===== src/rtl/multi_mode_timer.sv =====
// multi_mode_timer: mm.ss run/pause/clear timer with BCD preset, countdown
// alarm, configurable minute limit (wrap or saturate) and a 4-digit display
// scanner feeding the seven-segment decoder.
module multi_mode_timer #(
    parameter int TICK_MAX   = 11999999,
    parameter int TICK_WIDTH = 24,
    parameter int SCAN_MAX   = 11999,
    parameter int SCAN_WIDTH = 17,
    parameter int MIN_MAX    = 59,
    parameter int WRAP       = 1
) (
    input  logic        CLK,
    input  logic        RESET,
    input  logic        START_STOP,
    input  logic        CLEAR,
    input  logic        LOAD,
    input  logic        DIR_IN,
    input  logic [15:0] PRESET,
    output logic [15:0] BCD_OUT,
    output logic [3:0]  SEG_SELECT,
    output logic [3:0]  DIGIT,
    output logic        DOT,
    output logic        RUNNING,
    output logic        ALARM,
    output logic        CARRY
);

    typedef enum logic [1:0] {
        IDLE    = 2'd0,
        RUN     = 2'd1,
        PAUSED  = 2'd2,
        EXPIRED = 2'd3
    } state_t;

    localparam logic [6:0]            MIN_MAX_B   = 7'(MIN_MAX);
    localparam logic [7:0]            MIN_MAX_BCD = {4'(MIN_MAX / 10), 4'(MIN_MAX % 10)};
    localparam logic [TICK_WIDTH-1:0] TICK_LAST   = TICK_WIDTH'(TICK_MAX);
    localparam logic [SCAN_WIDTH-1:0] SCAN_LAST   = SCAN_WIDTH'(SCAN_MAX);

    // Input synchronisers: bit 0 start/stop, 1 clear, 2 load, 3 direction.
    logic [3:0] raw_in;
    logic [3:0] sync1_reg, sync2_reg;
    logic [2:0] sync3_reg;
    logic       start_edge, clear_edge, load_edge, dir_down;

    state_t                  state_reg, state_next;
    logic [15:0]             bcd_reg, bcd_next;
    logic [TICK_WIDTH-1:0]   tick_reg, tick_next;
    logic                    carry_reg, carry_next;
    logic                    running_reg, alarm_reg;

    logic [SCAN_WIDTH-1:0]   scan_reg;
    logic [1:0]              idx_reg;
    logic [3:0]              seg_reg, digit_reg;
    logic                    dot_reg;

    logic [3:0]  su, st, mu, mt;
    logic [6:0]  minutes;
    logic        at_top, at_zero, at_one, tick_hit;
    logic [15:0] up_val, down_val;

    logic [15:0] digit_clamp;
    logic [3:0]  st_clamp;
    logic [6:0]  preset_min;
    logic [15:0] preset_clamped;

    assign raw_in     = {DIR_IN, LOAD, CLEAR, START_STOP};
    assign start_edge = sync2_reg[0] & ~sync3_reg[0];
    assign clear_edge = sync2_reg[1] & ~sync3_reg[1];
    assign load_edge  = sync2_reg[2] & ~sync3_reg[2];
    assign dir_down   = sync2_reg[3];

    // Two-flop synchroniser plus one delay flop per button for edge detection.
    always_ff @(posedge CLK or posedge RESET) begin
        if (RESET) begin
            sync1_reg <= '0;
            sync2_reg <= '0;
            sync3_reg <= '0;
        end else begin
            sync1_reg <= raw_in;
            sync2_reg <= sync1_reg;
            sync3_reg <= sync2_reg[2:0];
        end
    end

    // Preset clamp: each digit to 9, seconds tens to 5, minutes to the limit.
    genvar gi;
    generate
        for (gi = 0; gi < 4; gi++) begin : g_digit_clamp
            assign digit_clamp[gi*4 +: 4] = (PRESET[gi*4 +: 4] > 4'd9) ? 4'd9 : PRESET[gi*4 +: 4];
        end
    endgenerate

    assign st_clamp   = (digit_clamp[7:4] > 4'd5) ? 4'd5 : digit_clamp[7:4];
    assign preset_min = {3'b000, digit_clamp[15:12]} * 7'd10 + {3'b000, digit_clamp[11:8]};
    assign preset_clamped = {(preset_min > MIN_MAX_B) ? MIN_MAX_BCD : digit_clamp[15:8],
                             st_clamp, digit_clamp[3:0]};

    // Current count split into BCD digits and boundary decodes.
    assign su       = bcd_reg[3:0];
    assign st       = bcd_reg[7:4];
    assign mu       = bcd_reg[11:8];
    assign mt       = bcd_reg[15:12];
    assign minutes  = {3'b000, mt} * 7'd10 + {3'b000, mu};
    assign at_top   = (minutes == MIN_MAX_B) && (st == 4'd5) && (su == 4'd9);
    assign at_zero  = (bcd_reg == 16'h0000);
    assign at_one   = (bcd_reg == 16'h0001);
    assign tick_hit = (tick_reg == TICK_LAST);

    // BCD increment with ripple carry through sec units, sec tens, minutes.
    always_comb begin
        up_val = bcd_reg;
        if (su != 4'd9) begin
            up_val[3:0] = su + 4'd1;
        end else begin
            up_val[3:0] = 4'd0;
            if (st != 4'd5) begin
                up_val[7:4] = st + 4'd1;
            end else begin
                up_val[7:4] = 4'd0;
                if (mu != 4'd9) begin
                    up_val[11:8] = mu + 4'd1;
                end else begin
                    up_val[11:8]  = 4'd0;
                    up_val[15:12] = mt + 4'd1;
                end
            end
        end
    end

    // BCD decrement with borrow; never used at 00:00.
    always_comb begin
        down_val = bcd_reg;
        if (su != 4'd0) begin
            down_val[3:0] = su - 4'd1;
        end else begin
            down_val[3:0] = 4'd9;
            if (st != 4'd0) begin
                down_val[7:4] = st - 4'd1;
            end else begin
                down_val[7:4] = 4'd5;
                if (mu != 4'd0) begin
                    down_val[11:8] = mu - 4'd1;
                end else begin
                    down_val[11:8]  = 4'd9;
                    down_val[15:12] = mt - 4'd1;
                end
            end
        end
    end

    // Control FSM: next state, next count, tick prescaler and wrap carry.
    always_comb begin
        state_next = state_reg;
        bcd_next   = bcd_reg;
        tick_next  = tick_reg;
        carry_next = 1'b0;
        if (clear_edge) begin
            state_next = IDLE;
            bcd_next   = '0;
            tick_next  = '0;
        end else begin
            case (state_reg)
                IDLE: begin
                    if (load_edge) begin
                        bcd_next = preset_clamped;
                    end else if (start_edge) begin
                        state_next = RUN;
                        tick_next  = '0;
                    end
                end
                RUN: begin
                    if (start_edge) begin
                        // Pausing freezes the tick phase so a resume continues it.
                        state_next = PAUSED;
                    end else if (tick_hit) begin
                        tick_next = '0;
                        if (!dir_down) begin
                            if (at_top) begin
                                if (WRAP != 0) begin
                                    bcd_next   = '0;
                                    carry_next = 1'b1;
                                end else begin
                                    state_next = EXPIRED;
                                end
                            end else begin
                                bcd_next = up_val;
                            end
                        end else if (at_zero) begin
                            state_next = EXPIRED;
                        end else begin
                            bcd_next = down_val;
                            if (at_one) begin
                                state_next = EXPIRED;
                            end
                        end
                    end else begin
                        tick_next = tick_reg + TICK_WIDTH'(1);
                    end
                end
                PAUSED: begin
                    if (start_edge) begin
                        state_next = RUN;
                    end
                end
                EXPIRED: begin
                    if (start_edge) begin
                        state_next = IDLE;
                    end
                end
                default: begin
                    state_next = IDLE;
                end
            endcase
        end
    end

    // Timer state registers and registered status decodes of the state.
    always_ff @(posedge CLK or posedge RESET) begin
        if (RESET) begin
            state_reg   <= IDLE;
            bcd_reg     <= '0;
            tick_reg    <= '0;
            carry_reg   <= 1'b0;
            running_reg <= 1'b0;
            alarm_reg   <= 1'b0;
        end else begin
            state_reg   <= state_next;
            bcd_reg     <= bcd_next;
            tick_reg    <= tick_next;
            carry_reg   <= carry_next;
            running_reg <= (state_reg == RUN);
            alarm_reg   <= (state_reg == EXPIRED);
        end
    end

    // Free-running display scan with registered digit enable, value and dot.
    always_ff @(posedge CLK or posedge RESET) begin
        if (RESET) begin
            scan_reg  <= '0;
            idx_reg   <= 2'd0;
            seg_reg   <= 4'b1110;
            digit_reg <= 4'd0;
            dot_reg   <= 1'b0;
        end else begin
            if (scan_reg == SCAN_LAST) begin
                scan_reg <= '0;
                idx_reg  <= idx_reg + 2'd1;
            end else begin
                scan_reg <= scan_reg + SCAN_WIDTH'(1);
            end
            seg_reg   <= ~(4'b0001 << idx_reg);
            digit_reg <= bcd_reg[{idx_reg, 2'b00} +: 4];
            dot_reg   <= (idx_reg == 2'd2);
        end
    end

    assign BCD_OUT    = bcd_reg;
    assign SEG_SELECT = seg_reg;
    assign DIGIT      = digit_reg;
    assign DOT        = dot_reg;
    assign RUNNING    = running_reg;
    assign ALARM      = alarm_reg;
    assign CARRY      = carry_reg;

endmodule


===== config.mk =====
export PLATFORM = asap7
export DESIGN_NAME = multi_mode_timer
export DESIGN_NICKNAME = d
export VERILOG_FILES = /design/src/rtl/multi_mode_timer.sv
export SDC_FILE = /design/constraint.sdc
export NUM_CORES = 1
export LEC_CHECK = 0
export BUFFER_PORTS_ARGS = -buffer_cell BUFx3_ASAP7_75t_R
export CAP_MARGIN = 10
export CORE_MARGIN = 1
export CORE_UTILIZATION = 32
export CORNER = BC
export DETAILED_ROUTE_END_ITERATION = 10
export GPL_TIMING_DRIVEN = 0
export SLEW_MARGIN = 20
export SYNTH_ARGS = -nofsm -noshare
export SYNTH_HDL_FRONTEND = slang
export SYNTH_SLANG_ARGS = --single-unit

===== constraint.sdc =====
# times in ps, capacitances in fF
create_clock -name CLK -period 320 [get_ports CLK]
set_input_delay 48 -clock CLK [delete_from_list [all_inputs] [get_ports CLK]]
set_output_delay 48 -clock CLK [all_outputs]
set_load 5 [all_outputs]

===== asap7_excerpts/config.mk =====
# Some lines of asap7/config.mk
# The design's config.mk overrides what is set with ?=.
export DONT_USE_CELLS          = *x1p*_ASAP7* *xp*_ASAP7*
export DONT_USE_CELLS          += SDF* ICG*
export PLACE_DENSITY ?= 0.60
export MIN_ROUTING_LAYER       ?= M2
export MIN_CLK_ROUTING_LAYER   ?= M4
export MAX_ROUTING_LAYER       ?= M7

===== asap7_excerpts/tech.lef =====
# Some lines of asap7/lef/asap7_tech_1x_201209.lef
LAYER M1
  TYPE ROUTING ;
  DIRECTION VERTICAL ;
  PITCH 0.036 ;
  WIDTH 0.018 ;
END M1
LAYER M2
  TYPE ROUTING ;
  DIRECTION HORIZONTAL ;
  WIDTH 0.018 ;
  PITCH 0.045 0.036 ;
END M2
LAYER M3
  TYPE ROUTING ;
  DIRECTION VERTICAL ;
  PITCH 0.036 ;
  WIDTH 0.018 ;
END M3
LAYER M4
  TYPE ROUTING ;
  DIRECTION HORIZONTAL ;
  PITCH 0.048 ;
  WIDTH 0.024 ;
END M4
LAYER M5
  TYPE ROUTING ;
  DIRECTION VERTICAL ;
  PITCH 0.048 ;
  WIDTH 0.024 ;
END M5
LAYER M6
  TYPE ROUTING ;
  DIRECTION HORIZONTAL ;
  PITCH 0.064 ;
  WIDTH 0.032 ;
END M6
LAYER M7
  TYPE ROUTING ;
  DIRECTION VERTICAL ;
  PITCH 0.064 ;
  WIDTH 0.032 ;
  TYPE ROUTING ;
  DIRECTION VERTICAL ;
END M7
# Some lines of asap7/lef/asap7sc7p5t_28_R_1x_220121a.lef
SITE asap7sc7p5t
  CLASS CORE ;
  SIZE 0.054 BY 0.270 ;
END asap7sc7p5t

===== asap7_excerpts/setRC.tcl =====
# Some lines of asap7/setRC.tcl
# Resistance in kohm and capacitance in fF, per um of wire. Final timing uses extracted values instead.
set_layer_rc -layer M2 -resistance 4.62311E-02 -capacitance 1.84542E-01
set_layer_rc -layer M3 -resistance 3.63251E-02 -capacitance 1.53955E-01
set_layer_rc -layer M4 -resistance 2.03083E-02 -capacitance 1.89434E-01
set_layer_rc -layer M5 -resistance 1.93005E-02 -capacitance 1.71593E-01
set_layer_rc -layer M6 -resistance 1.18619E-02 -capacitance 1.76146E-01
set_layer_rc -layer M7 -resistance 1.25311E-02 -capacitance 1.47030E-01
set_wire_rc -signal -resistance 3.23151E-02 -capacitance 1.73323E-01
set_wire_rc -clock -resistance 5.13971E-02 -capacitance 1.44549E-01

===== asap7_excerpts/cells.lib =====
/* An excerpt, not the whole library; the values are those that the flow read. It holds, for a
   selection of cell families, the type with the most total area after synthesis of the first run.
   Some cells of the worst setup path after layout of the first run are included. Delay tables are
   given for some arcs of that path, cut to the rows and columns near its slews and loads. Further
   tables are examples, with their first few index points only. Units and nominal conditions, the
   same in each file, are given once. Other cells, attributes and tables are omitted. */
/* asap7/lib/NLDM/asap7sc7p5t_OA_RVT_FF_nldm_211120.lib.gz */
library (asap7sc7p5t_OA_RVT_FF_nldm_211120) {
  delay_model : table_lookup;
  capacitive_load_unit (1,ff);
  leakage_power_unit : "1pW";
  time_unit : "1ps";
  voltage_unit : "1V";
  nom_temperature : 0;
  nom_voltage : 0.77;
  operating_conditions (PVT_0P77V_0C) {
    process : 1;
    temperature : 0;
    voltage : 0.77;
  }
  power_lut_template (power_template_7x7_x1) {
    variable_1 : input_transition_time;
    variable_2 : total_output_net_capacitance;
  }
  cell (OAI21x1_ASAP7_75t_R) {
    area : 0.11664;
    leakage_power () {
      value : 91.5746;
    }
    pin (Y) {
      direction : output;
      function : "(!A1 * !A2) + (!B)";
      max_capacitance : 46.08;
      internal_power () {
        related_pin : "B";
        when : "(!A1 * A2)";
        rise_power (power_template_7x7_x1) {
          index_1 ("5, 10");
          index_2 ("0.72, 1.44, 2.88");
          values ( \
            "0.448331, 0.457, 0.469057", \
            "0.437945, 0.443176, 0.454229" \
          );
        }
      }
    }
    pin (A1) {
      direction : input;
      capacitance : 1.23921;
    }
    pin (A2) {
      direction : input;
      capacitance : 1.07892;
    }
    pin (B) {
      direction : input;
      capacitance : 1.37889;
    }
  }
}
/* asap7/lib/NLDM/asap7sc7p5t_SIMPLE_RVT_FF_nldm_211120.lib.gz */
library (asap7sc7p5t_SIMPLE_RVT_FF_nldm_250407) {
  lu_table_template (delay_template_7x7) {
    variable_1 : input_net_transition;
    variable_2 : total_output_net_capacitance;
  }
  cell (OR3x1_ASAP7_75t_R) {
    area : 0.08748;
    cell_leakage_power : 72.8067;
    leakage_power () {
      value : 72.8067;
    }
    pin (Y) {
      direction : output;
      function : "(A) + (B) + (C)";
      max_capacitance : 46.08;
      timing () {
        related_pin : "B";
        timing_sense : positive_unate;
        timing_type : combinational;
        cell_fall (delay_template_7x7) {
          index_1 ("5, 10, 20");
          index_2 ("2.88, 5.76");
          values ( \
            "26.0397, 33.4254", \
            "27.0857, 34.4821", \
            "29.2927, 36.6892" \
          );
        }
      }
      timing () {
        related_pin : "C";
        timing_sense : positive_unate;
        timing_type : combinational;
        cell_fall (delay_template_7x7) {
          index_1 ("10, 20, 40");
          index_2 ("0.72, 1.44, 2.88");
          values ( \
            "20.6325, 23.1986, 27.4568", \
            "22.3352, 24.8895, 29.1497", \
            "24.8863, 27.5249, 31.9081" \
          );
        }
      }
    }
    pin (A) {
      direction : input;
      capacitance : 0.653695;
    }
    pin (B) {
      direction : input;
      capacitance : 0.613187;
    }
    pin (C) {
      direction : input;
      capacitance : 0.646268;
    }
  }
  cell (OR4x1_ASAP7_75t_R) {
    area : 0.10206;
    pin (Y) {
      direction : output;
      function : "(A) + (B) + (C) + (D)";
      max_capacitance : 46.08;
      timing () {
        related_pin : "D";
        timing_sense : positive_unate;
        timing_type : combinational;
        cell_fall (delay_template_7x7) {
          index_1 ("20, 40");
          index_2 ("2.88, 5.76, 11.52");
          values ( \
            "35.3639, 43.2724, 57.4055", \
            "37.8695, 45.8455, 59.9948" \
          );
        }
      }
    }
    pin (A) {
      direction : input;
      capacitance : 0.65693;
    }
    pin (B) {
      direction : input;
      capacitance : 0.613645;
    }
    pin (C) {
      direction : input;
      capacitance : 0.612334;
    }
    pin (D) {
      direction : input;
      capacitance : 0.630443;
    }
  }
  cell (XOR2x2_ASAP7_75t_R) {
    area : 0.16038;
    pin (Y) {
      direction : output;
      function : "(A * !B) + (!A * B)";
      max_capacitance : 92.16;
      timing () {
        related_pin : "B";
        timing_sense : non_unate;
        timing_type : combinational;
        cell_rise (delay_template_7x7) {
          index_1 ("10, 20, 40");
          index_2 ("1.44, 2.88, 5.76");
          values ( \
            "25.3921, 28.0178, 32.4869", \
            "28.3523, 30.9757, 35.4471", \
            "32.7811, 35.3928, 39.8584" \
          );
        }
      }
    }
    pin (A) {
      direction : input;
      capacitance : 0.995826;
    }
    pin (B) {
      direction : input;
      capacitance : 1.08174;
    }
  }
}
/* asap7/lib/NLDM/asap7sc7p5t_SEQ_RVT_FF_nldm_220123.lib */
library (asap7sc7p5t_SEQ_RVT_FF_nldm_220123) {
  lu_table_template (delay_template_7x7) {
    variable_1 : input_net_transition;
    variable_2 : total_output_net_capacitance;
  }
  power_lut_template (passive_power_template_7x1) {
    variable_1 : input_transition_time;
  }
  cell (DFFASRHQNx1_ASAP7_75t_R) {
    area : 0.37908;
    leakage_power () {
      value : 190.671;
    }
    pin (QN) {
      direction : output;
      function : "IQN";
      max_capacitance : 46.08;
      timing () {
        related_pin : "CLK";
        timing_sense : non_unate;
        timing_type : rising_edge;
        cell_fall (delay_template_7x7) {
          index_1 ("10, 20");
          index_2 ("1.44, 2.88, 5.76");
          values ( \
            "41.9779, 48.2945, 57.9249", \
            "44.7739, 51.0991, 60.73" \
          );
        }
      }
    }
    pin (CLK) {
      direction : input;
      capacitance : 0.503152;
      internal_power () {
        when : "(!D * !RESETN * !SETN * !QN)";
        rise_power (passive_power_template_7x1) {
          index_1 ("5, 10");
          values ( \
            "0.3345, 0.32966" \
          );
        }
      }
    }
    pin (D) {
      direction : input;
      capacitance : 0.623429;
    }
    pin (RESETN) {
      direction : input;
      capacitance : 0.802909;
    }
    pin (SETN) {
      direction : input;
      capacitance : 1.16446;
    }
    ff (IQN,IQNN) {
      clear : "!SETN";
      clocked_on : "CLK";
      next_state : "!D";
      preset : "!RESETN";
    }
  }
}

# After elaboration in Yosys (flattened, before gate mapping)
# Index checks and enable logic that the tools add are counted.
# W data, S select, Z words.
totals:
  regBits: 84
  latch_bits: 0
  ramBits: 0
  romBits: 0
  output_inout_bits: 28
  n_memories: 0
classes:
  addsub: 13
  multipliers: 2
  div: 0
  magnitude_cmp: 6
  n_eq_ne: 29
  n_shift: 2
  mux: 49
  bitwise_logic: 7
  reduce_logical: 14
op_table:
  columns: ["operator", "count"]
  rows:
  - ["$mux W24", 5]
  - ["$mux W16", 7]
  - ["$mux W4", 13]
  - ["$pmux W24 S2", 1]
  - ["$ne A4 B4 Y1 const B", 8]
  - ["$pmux W16 S2", 1]
  - ["$add A24 B1 Y24 const B", 1]
  - ["$eq A24 B24 Y1 const B", 1]
  - ["$mux W12", 2]
  - ["$mux W8", 3]
  - ["$ne A5 B5 Y1 const B", 4]
  - ["$mux W2", 9]
  - ["$ne A3 B3 Y1 const B", 6]
  - ["$add A17 B1 Y17 const B", 1]
  - ["$eq A17 B14 Y1 const B", 1]
  - ["$mux W17", 1]
  - ["$add A4 B1 Y4 const B", 4]
  - ["$eq A16 B1 Y1 const B", 1]
  - ["$gt A4 B4 Y1 const B", 4]
  - ["$logic_not A16 Y1", 1]
  - ["$shiftx A16 B5 Y4", 1]
  - ["$sub A4 B1 Y4 const B", 4]
  - ["$add A7 B4 Y7", 2]
  - ["$mul A4 B3 Y6 const B", 2]
  - ["other kinds (24)", 39]

# Longest topological paths before layout
# Gate-level depths: netlist of the first run.
logic_depth:
  word_depth: 11
  mapped_depth: 9

# Worst setup path before layout of the first run
# Ideal clock, no wire load.
synth_timing:
  kind: "reg2reg"
  from: "register scan_reg[0]"
  to: "register scan_reg[16]"
  arrival_time_ps: 229.1
  setup_slack_ps: 76.3
  stages_incl_launch_ff: 7
  period_less_slack_ps: 243.7
  path_cell_list: "DFFASRHQNx1 > OR5x1 > OR2x2 > OR3x1 > OR4x1 > OR3x1 > XOR2x2"
synth_via:
  elab_chain_cells: 2
synth_lines:
  columns: ["item", "line", "source"]
  rows:
  - ["start, declared", "52", "logic [SCAN_WIDTH-1:0] scan_reg;"]
  - ["start signal, assigned", "250", "scan_reg <= scan_reg + SCAN_WIDTH'(1);"]
  - ["$add A17 B1 Y17 or $eq A17 B14 Y1 (tied branches)", "250, 246", null]
  - ["$mux W17 *", "246", "if (scan_reg == SCAN_LAST) begin"]
# Every way passes the cells marked *; elsewhere a longest branch is shown, timed or not.
# A chain may end at the register's enable or synchronous reset.

# Worst setup path in the final report of the first run
# Same ends and word-level chain as after synthesis.

# Use of the excerpt's cells after synthesis of the first run
synth_cells_by_type:
  columns: ["lib_cell", "count", "area_um2"]
  rows:
  - ["DFFASRHQNx1", 84, 31.843]
  - ["OAI21x1", 27, 3.149]
  - ["OR3x1", 36, 3.149]
  - ["OR4x1", 23, 2.347]
  - ["XOR2x2", 13, 2.085]
  - ["types not in the excerpt (34)", 350, 33.009]
  - ["all cells", 533, 75.583]

# Slew, load and delay along the final worst setup path of the first run
# Extracted parasitics: loads include the wires, and delays are computed at the effective capacitance, not at the whole load.
layout_launch:
  kind: "reg2reg"
  launch_clock_arrival_ps: 47.7
layout_arcs:
  columns: ["lib_cell", "pins", "edges", "wire_delay_in_ps", "in_slew_ps", "output_load_fF", "arc_delay_ps"]
  rows:
  - ["DFFASRHQNx1", "CLK to QN", "rise to fall", 0.0, 18.1, 4.71, 56.5]
  - ["OR5x1", "A to Y", "fall to fall", 0.1, 37.8, 2.71, 40.4]
  - ["OR2x2", "B to Y", "fall to fall", 0.3, 22.6, 4.78, 26.3]
  - ["OR3x1", "B to Y", "fall to fall", 0.5, 17.4, 3.80, 30.9]
  - ["OR4x1", "D to Y", "fall to fall", 0.4, 25.1, 4.01, 38.9]
  - ["OR3x1", "C to Y", "fall to fall", 0.5, 27.8, 1.81, 27.0]
  - ["XOR2x2", "B to Y", "fall to rise", 0.1, 14.7, 0.89, 25.8]
layout_capture:
  arrival_time_ps: 295.3
  t_required_ps: 355.5
  setup_slack_ps: 60.2

==> reports/metrics.yaml, run 1 <==
finalWeightedCongestion: 0.5662
required_ps: 356
min_to: "sync1_reg[2]"
area_growth_syn_to_layout_pct: 18.17
numCtsBuffers: 9
ff2ff_path_depth: 6
synthCells: 533
grt_pass1_vias: 5060
fin_area_sq_um: 89.32
dr_wl_m3_microns: 766
dieHeight_microns: 17.37
track_usage_pct: 6.518
path_clk_slew_ps: 18
drt_pass1_iterations: 4
clock_latency_ps: 49
clock_path_buffers: 2
clock_skew_ps: 3.594
post-place-ws_ps: 63.80
drc: 0
yosysTopAreaCell: "DFFASRHQNx1"
rsz0062_at_grt: "false"
port-buffer-count: 49
rrSetupSlack_ps: 60
power_w: 0.001451
fmax_mhz: 3849
final.setup.worst_slack_ps: 60.18
synth-seq-area-share_pct: 42.13
vdd_drop_max_mv: 5.340
finalCriticalPeriod_ps: 259.8
cp_data_arrival_time_ps: 295
ant_nets: 0
die_w_microns: 17.37
synth.top_cell.area_share_pct: 42.13
p_leak_nw: 44.29
grt_max_degree: 34
wl_per_cell_microns: 2.005
cp-start-kind: "register"
syn_avg_cell_area_sq_um: 0.1418
p_per_area_nw_per_um2: 16250
synth.distinct_cells: 39
cp-end-kind: "register"
min-delay-start: "LOAD"
multi_input_area_sq_um: 37.69
largest_reg_flops: 24
finalCritPeriodShare_pct: 81.19
cts_tree: "done"
clockRootBuffer: "BUFx4"
criticalPathCategory: "register to register"
gr-total-overflow: 0
status: "finished, final reports clean"
core_sq_um: 231.9
clock-sinks: 84
fill_cells: 1157
ys_ff_latch: 84
clkPwrFrac_pct: 17.2
grt_pass1_wl_microns: 2556
synth_ff_type: "DFFASRHQNx1"
synthTopCellsByArea: "DFFASRHQNx1 (42%), OR3x1 (4.2%), OAI21x1 (4.2%)"
hold_depth: 2
synth-async-reset-ratio_pct: 100.0
cts-htree-levels: 3
vias: 5577
start_util_pct: 32.60
fin_nets: 704
ios: 50
routed_wirelength_microns: 1598
p_int_w: 0.0008332
drt_iter0_drc: 125
seq_power_share_pct: 26.7
drv_slew: 0
worst_pin_slew_ps: 100.6
ys_warn_count: 1
whs_ps: 8.522
drive_gt1_share_pct: 31.24
finalHoldViolCount: 0
hold_path.class: "input port to register"
wl_m2_microns: 656
timing.rr.start: "scan_reg[0]"
finalSetupViolations: 0
drv_cap: 0
area.sequential_sq_um: 31.84
fp-row-count: 56
die_area_sq_um: 301.6
setup_tns_ps: 0
syn_area_sq_um: 75.58
place_area_sq_um: 87.42
dp_hpwl_microns: 1204
p_comb_share_pct: 56.1
vias_per_cell: 6.997
power_switching_w: 0.0006182
crit_fanout: 5
slew-limit-headroom_pct: 68.57
wl_m4_microns: 129
worst_r2r_endpoint: "scan_reg[16]"
antenna-diode-count: 0
sw_frac_of_total_pct: 42.59
## per-layer routing
metal | vias up | GRT usage, % | part of all wire, %
M1 | 2083 | - | -
M2 | 3089 | 16.02 | 41
M3 | 355 | 12.37 | 48
M4 | 50 | 1.466 | 8.1
M5 | 0 | 2.148 | 2.8
M6 | 0 | 0 | 0
M7 | - | 0 | 0
## power by group through the flow
stage                     clock [W]  sequential (W)  combinational [W]
final                      0.000250        0.000387           0.000814
after global routing       0.000267        0.000390           0.000846
after CTS                  0.000255        0.000387           0.000813
after detailed placement          0        0.000396           0.000810
after global placement            0        0.000396           0.000800
after floorplan                   0        0.000393           0.000664
## how the worst max path moves through the flow
stage	slack (ps)	end	cells after the start	startpoint
detailed placement	64	scan_reg[16]	6	scan_reg[0]
global placement	-26	SEG_SELECT[2]	2	RESET
CTS	60	scan_reg[16]	6	scan_reg[0]
finish	60	scan_reg[16]	6	scan_reg[0]
global route	54	scan_reg[16]	6	scan_reg[0]
floorplan	49	SEG_SELECT[1]	1	RESET
## synthesized netlist by cell type (11+ instances only)
cell and n:
DFFASRHQNx1 84, AND3x1 30, BUFx2 23, NOR2x1 18, OR3x1 36, OAI21x1 27
OR4x1 23, AO21x1 29, AND4x1 11, OR2x2 12, OA21x2 21, INVx1 59
XOR2x2 13, NAND2x1 27, AND2x2 15, OA211x2 22
## critical path, cell delays in order, from the launching register on
cell and delay [ps]:
DFFASRHQNx1 57, OR5x1 40, OR2x2 26, OR3x1 31
OR4x1 39, OR3x1 27, XOR2x2 26
## final cells by class
class,count,area share [%]
Multi-Input combinational cell,347,42.20
Buffer,35,3.379
Tap cell,112,3.657
Clock inverter,1,0.08162
Tie cell,84,4.114
Timing Repair Buffer,55,5.844
Inverter,66,3.363
Sequential cell,84,35.65
Clock buffer,13,1.714
## kinds of logic after synthesis
family,share of synthesized area [%]
flops,42.13
compound gates,21.74
other cells,0.05787
simple gates,23.67
xor+xnor,4.456
buf+inv,7.948
## stage by stage
step           instances  util (%)
4_1_cts              797     38.52
3_3_place_gp         777     37.42
2_1_floorplan        616         -
6_report             797     38.52
5_1_grt              797     38.52
3_5_place_dp         779     37.70
## placed cells by master (no fill, tap or decap), types with 5 or more instances in the layout
cell	count
OR4x1	23
AOI211x1	5
BUFx3	55
BUFx2	29
OA211x2	22
INVx2	8
TIEHIx1	84
INVx1	58
DFFASRHQNx1	84
XOR2x2	13
BUFx4	9
OR2x2	12
OAI21x1	27
AO21x1	29
OR5x1	7
AND4x1	11
OA21x2	21
XNOR2x2	8
AOI21x1	7
OR3x1	36
AND3x1	30
NOR2x1	18
NAND2x1	27
AND2x2	15
## repair_timing
item | 4_1_cts | 5_1_grt
hold buffers | 4 | 0
setup buffers | 0 | 0
gates resized for setup | 0 | 0
hold endpoints to repair | 4 | 0
Note: power is estimated with default switching activity, not from simulation.
==> run 2, diff against run 1 <==
==> constraint.sdc (replaced) <==
# times in ps, capacitances in fF
create_clock -name CLK -period 240 [get_ports CLK]
set_input_delay 36 -clock CLK [delete_from_list [all_inputs] [get_ports CLK]]
set_output_delay 36 -clock CLK [all_outputs]
set_load 5 [all_outputs]
==> reports/metrics.yaml, run 2 (same netlist as run 1, synthesis figures left out) <==
status: "finished, final reports clean"
power_switching_w: 0.0008419
numCtsBuffers: 9
area_growth_syn_to_layout_pct: 22.36
power_w: 0.002001
vias_per_cell: 6.878
fin_cells: 830
fin_nets: 735
vias: 5709
largest_reg_flops: 24
drt_iter0_drc: 135
clock_skew_ps: 3.708
final_cell_mix: "DFFASRHQNx1 (84), TIEHIx1 (84), BUFx3 (79), INVx1 (57)"
ff2ff_path_depth: 6
finalSetupViolations: 0
drt_pass1_iterations: 4
crit_fanout: 10
dr_wl_m3_microns: 792
criticalPathCategory: "register to register"
clock-sinks: 84
grt_pass1_wl_microns: 2602
sw_frac_of_total_pct: 42.07
fill_cells: 1146
clkPwrFrac_pct: 18.3
track_usage_pct: 6.590
drc: 0
die_area_sq_um: 301.6
finalWeightedCongestion: 0.5674
cp-end-kind: "register"
worst_pin_slew_ps: 97.47
antenna-diode-count: 0
finalCriticalPeriod_ps: 233.9
dieHeight_microns: 17.37
routed_wirelength_microns: 1621
multi_input_area_sq_um: 37.86
port-buffer-count: 49
gr-total-overflow: 0
wl_per_cell_microns: 1.953
cp_data_arrival_time_ps: 278
dpl.cell_count: 779
drv_cap: 0
start_util_pct: 32.60
clockRootBuffer: "BUFx4"
ios: 50
path_clk_slew_ps: 19
p_per_area_nw_per_um2: 21640
ant_nets: 0
hold_path.class: "input port to async pin"
cts_tree: "done"
die_w_microns: 17.37
finalHoldViolCount: 0
grt_max_degree: 34
p_leak_nw: 48.36
wl_m2_microns: 657
wl_m4_microns: 131
clock_latency_ps: 49
area.sequential_sq_um: 31.84
fmax_mhz: 4274
dp_hpwl_microns: 1205
cp-start-kind: "register"
core_sq_um: 231.9
p_int_w: 0.001159
vdd_drop_max_mv: 6.904
drive_gt1_share_pct: 35.24
cts-htree-levels: 3
seq_power_share_pct: 25.5
required_ps: 284
drv_slew: 0
p_comb_share_pct: 56.2
slew-limit-headroom_pct: 69.54
rsz0062_at_grt: "false"
clock_path_buffers: 2
fp-row-count: 56
grt_pass1_vias: 5264
finalCritPeriodShare_pct: 97.48
## run 2: cell count changes in the layout (fill, tap and decap cells not counted), moves of 2 or more
cell	change
BUFx2	+6
AND4x2	+2
BUFx3	+24
AND4x1	-2
## run 2: critical path, cell delays in order, from the launching register on
cell and delay (ps):
DFFASRHQNx1 45, OR5x1 41, OR3x1 28, OA31x2 23
OR3x1 29, BUFx2 28, OA211x2 33
## run 2: area by class of cell
| cell class | instances | share of cell area [%] |
|---|---|---|
| repair buffers | 87 | 8.576 |
| tie cells | 84 | 3.973 |
| clock buffers | 14 | 1.845 |
| well taps | 112 | 3.531 |
| multi-input cells | 347 | 40.94 |
| inverters | 66 | 3.279 |
| flip-flops and latches | 84 | 34.43 |
| clock inverters | 2 | 0.1892 |
| plain buffers | 34 | 3.232 |
## run 2: final timing paths
kind,startpoint,endpoint,slack (ps)
hold reg to reg,sync1_reg[0],sync2_reg[0],31
max in group asynchronous,RESET,SEG_SELECT[2],152
min in group CLK,DIR_IN,sync1_reg[3],7
hold / removal,RESET,ALARM,4
setup reg to reg,tick_reg[2],tick_reg[5],6
setup / recovery,tick_reg[2],tick_reg[5],6
## run 2: timing repair
action                                  4_1_cts  5_1_grt
pin swaps                                     4        9
endpoints found under the setup margin       11       12
hold buffers                                 10        0
endpoints found under the hold margin         6        0
resized for setup                             6        4
setup buffers                                16       10
## run 2: layer usage
layer	vias to the layer above	part of all wire, %	global-route usage (%)
M3	333	49	12.98
M2	3188	41	16.03
M5	0	2.4	2.013
M7	-	0	0
M6	0	0	0
M1	2147	-	-
M4	41	8.1	1.207
## run 2: per-stage QoR
| step | cell area, sq um | utilization [%] | setup WS, ps | hold slack, ps | TNS, ps |
|---|---|---|---|---|---|
| global route | 92.48 | 39.88 | 0.2091 | 2.883 | 0 |
| finish | 92.48 | 39.88 | 6.053 | 3.730 | 0 |
| floorplan | 79.23 | - | -3.749 | 26.03 | -3.749 |
| CTS | 91.64 | 39.52 | 0.03014 | 3.932 | 0 |
| detailed placement | 87.42 | 37.70 | -18.81 | 31.56 | -71.80 |
| global placement | 86.78 | 37.42 | -13.06 | 31.59 | -52.01 |
## run 2: power by group through the flow
stage | sequential [W] | combinational, W | clock (W)
2_1_floorplan | 0.000524 | 0.000885 | 0
3_3_place_gp | 0.000527 | 0.00107 | 0
3_5_place_dp | 0.000528 | 0.00108 | 0
4_1_cts | 0.000512 | 0.00111 | 0.000371
5_1_grt | 0.000514 | 0.00117 | 0.000386
6_report | 0.000511 | 0.00113 | 0.000365
==> run 3, diff against run 2 <==
--- a/config.mk
+++ b/config.mk
@@ -8,10 +8,12 @@
 export BUFFER_PORTS_ARGS = -buffer_cell BUFx3_ASAP7_75t_R
 export CAP_MARGIN = 10
 export CORE_MARGIN = 1
-export CORE_UTILIZATION = 32
+export CORE_UTILIZATION = 50
 export CORNER = BC
 export DETAILED_ROUTE_END_ITERATION = 10
 export GPL_TIMING_DRIVEN = 0
+export PLACE_DENSITY = 0.71
+export RECOVER_POWER = 100
 export SLEW_MARGIN = 20
 export SYNTH_ARGS = -nofsm -noshare
 export SYNTH_HDL_FRONTEND = slang
==> reports/metrics.yaml, run 3 (same netlist as run 1, synthesis figures left out) <==
clock_latency_ps: 50
p_leak_nw: 46.61
crit_top_cell: "BUFx6f"
place_area_sq_um: 87.01
hold_depth: 3
vias_per_cell: 7.108
antenna-diode-count: 0
die_area_sq_um: 204.3
grt_max_degree: 30
utilization_pct: 61.28
finalSetupViolations: 0
grt_pass1_wl_microns: 2479
critPathSlowestCell: "DFFASRHQNx1"
fin_area_sq_um: 91.27
finalHoldViolCount: 0
path_clk_slew_ps: 21
numCtsBuffers: 9
drt_iter0_drc: 220
dpl.cell_count: 758
worst_r2r_endpoint: "BCD_OUT[4]"
cp-start-kind: "register"
finalWeightedCongestion: 0.5709
wl_m2_microns: 563
cts-htree-levels: 3
vias: 5743
dieHeight_microns: 14.29
p_per_area_nw_per_um2: 21430
clockRootBuffer: "BUFx4"
status: "finished, final reports clean"
drv_cap: 0
dp_hpwl_microns: 1120
routed_wirelength_microns: 1524
final_cell_mix: "DFFASRHQNx1 (84), TIEHIx1 (84), BUFx2 (68), INVx1 (59), BUFx3 (44)"
finalCritPeriodShare_pct: 98.09
gr-total-overflow: 0
core_sq_um: 148.9
drc: 0
hold_path.class: "input port to register"
crit_path_cell_trace: "OR5x1 -> OR3x1 -> OA31x2 -> OR4x1 -> BUFx6f -> BUFx6f -> AOI221x1 -> AO21x1"
wl_per_cell_microns: 1.886
ios: 50
fin_nets: 735
fmax_mhz: 4248
cp_data_arrival_time_ps: 272
vdd_drop_max_mv: 5.684
drv_slew: 0
whs_ps: 6.297
timing.rr.start: "tick_reg[7]"
criticalPathCategory: "register to register"
area_growth_syn_to_layout_pct: 20.76
ff2ff_path_depth: 8
required_ps: 277
power_w: 0.001956
finalCriticalPeriod_ps: 235.4
cts_tree: "done"
cpPeakStageDelay_ps: 47
rrSetupSlack_ps: 5
ant_nets: 0
clock_path_buffers: 2
drt_pass1_iterations: 4
dr_wl_m3_microns: 804
die_w_microns: 14.29
clock_skew_ps: 4.054
worst_pin_slew_ps: 99.86
min_to: "sync1_reg[1]"
wl_m4_microns: 124
fp-row-count: 45
crit_fanout: 5
clock-sinks: 84
start_util_pct: 50.75
fill_cells: 811
slew-limit-headroom_pct: 68.79
rsz0062_at_grt: "false"
min-delay-start: "CLEAR"
largest_reg_flops: 24
cp-end-kind: "register"
port-buffer-count: 49
drive_gt1_share_pct: 35.10
grt_pass1_vias: 5142
track_usage_pct: 9.199
fin_cells: 808
run 3: cell count changes in the layout (fill, tap and decap cells not counted), sizes merged:
cell,delta
CKINVDC,+2
INV,+2
BUF,-4
run 3: stage by stage:
| stage | setup TNS [ps] | worst slack, ps |
|---|---|---|
| floorplan | -3.749 | -3.749 |
| global placement | -54.44 | -15.19 |
| detailed placement | -67.86 | -17.20 |
| CTS | 0 | 0.5294 |
| global route | 0 | 0.8152 |
| finish | 0 | 4.586 |
run 3: worst max-delay path: cells and delay by family (launching register included):
kind | cells | cell delay [ps]
buf+inv | 2 | 28
flops | 1 | 47
simple gates | 3 | 97
compound gates | 3 | 49
run 3: area by class of cell:
class	count	area [sq um]	share of cell area (%)
tie cells	84	3.674	4.026
clock inverters	6	1.064	1.166
repair buffers	87	7.071	7.748
multi-input cells	347	37.92	41.55
inverters	66	2.989	3.275
plain buffers	34	2.989	3.275
well taps	90	2.624	2.875
clock buffers	10	1.094	1.198
flip-flops and latches	84	31.84	34.89
run 3: timing repair:
| action | in CTS | in global routing |
|---|---|---|
| hold endpoints to repair | 16 | 0 |
| endpoints found under the setup margin | 11 | 17 |
| hold buffers | 11 | 0 |
| pin swaps | 7 | 5 |
| gates resized for setup | 6 | 6 |
| setup buffers | 17 | 7 |
run 3: where the power goes:
| group | switching [W] | total (W) | internal [W] |
|---|---|---|---|
| registers | 0.0000326 | 0.000509 | 0.000477 |
| clock network | 0.000213 | 0.000344 | 0.000131 |
| logic | 0.000620 | 0.00110 | 0.000483 |
run 3: worst max path at each step:
stage,end,start,slack [ps],cells past startpoint
5_1_grt,BCD_OUT[5],BCD_OUT[9],0.8,10
2_1_floorplan,scan_reg[16],scan_reg[0],-4,6
3_5_place_dp,scan_reg[16],scan_reg[0],-17,6
4_1_cts,tick_reg[13],sync2_reg[1],0.5,8
3_3_place_gp,scan_reg[16],scan_reg[0],-15,6
6_report,BCD_OUT[4],tick_reg[7],5,8
run 3: per-layer routing:
layer / part of all wire (%) / GRT usage [%]
M2: 37 / 20.77
M3: 53 / 19.32
M4: 8.1 / 2.103
M5: 2.2 / 2.471
M6: 0 / 0
M7: 0 / 0
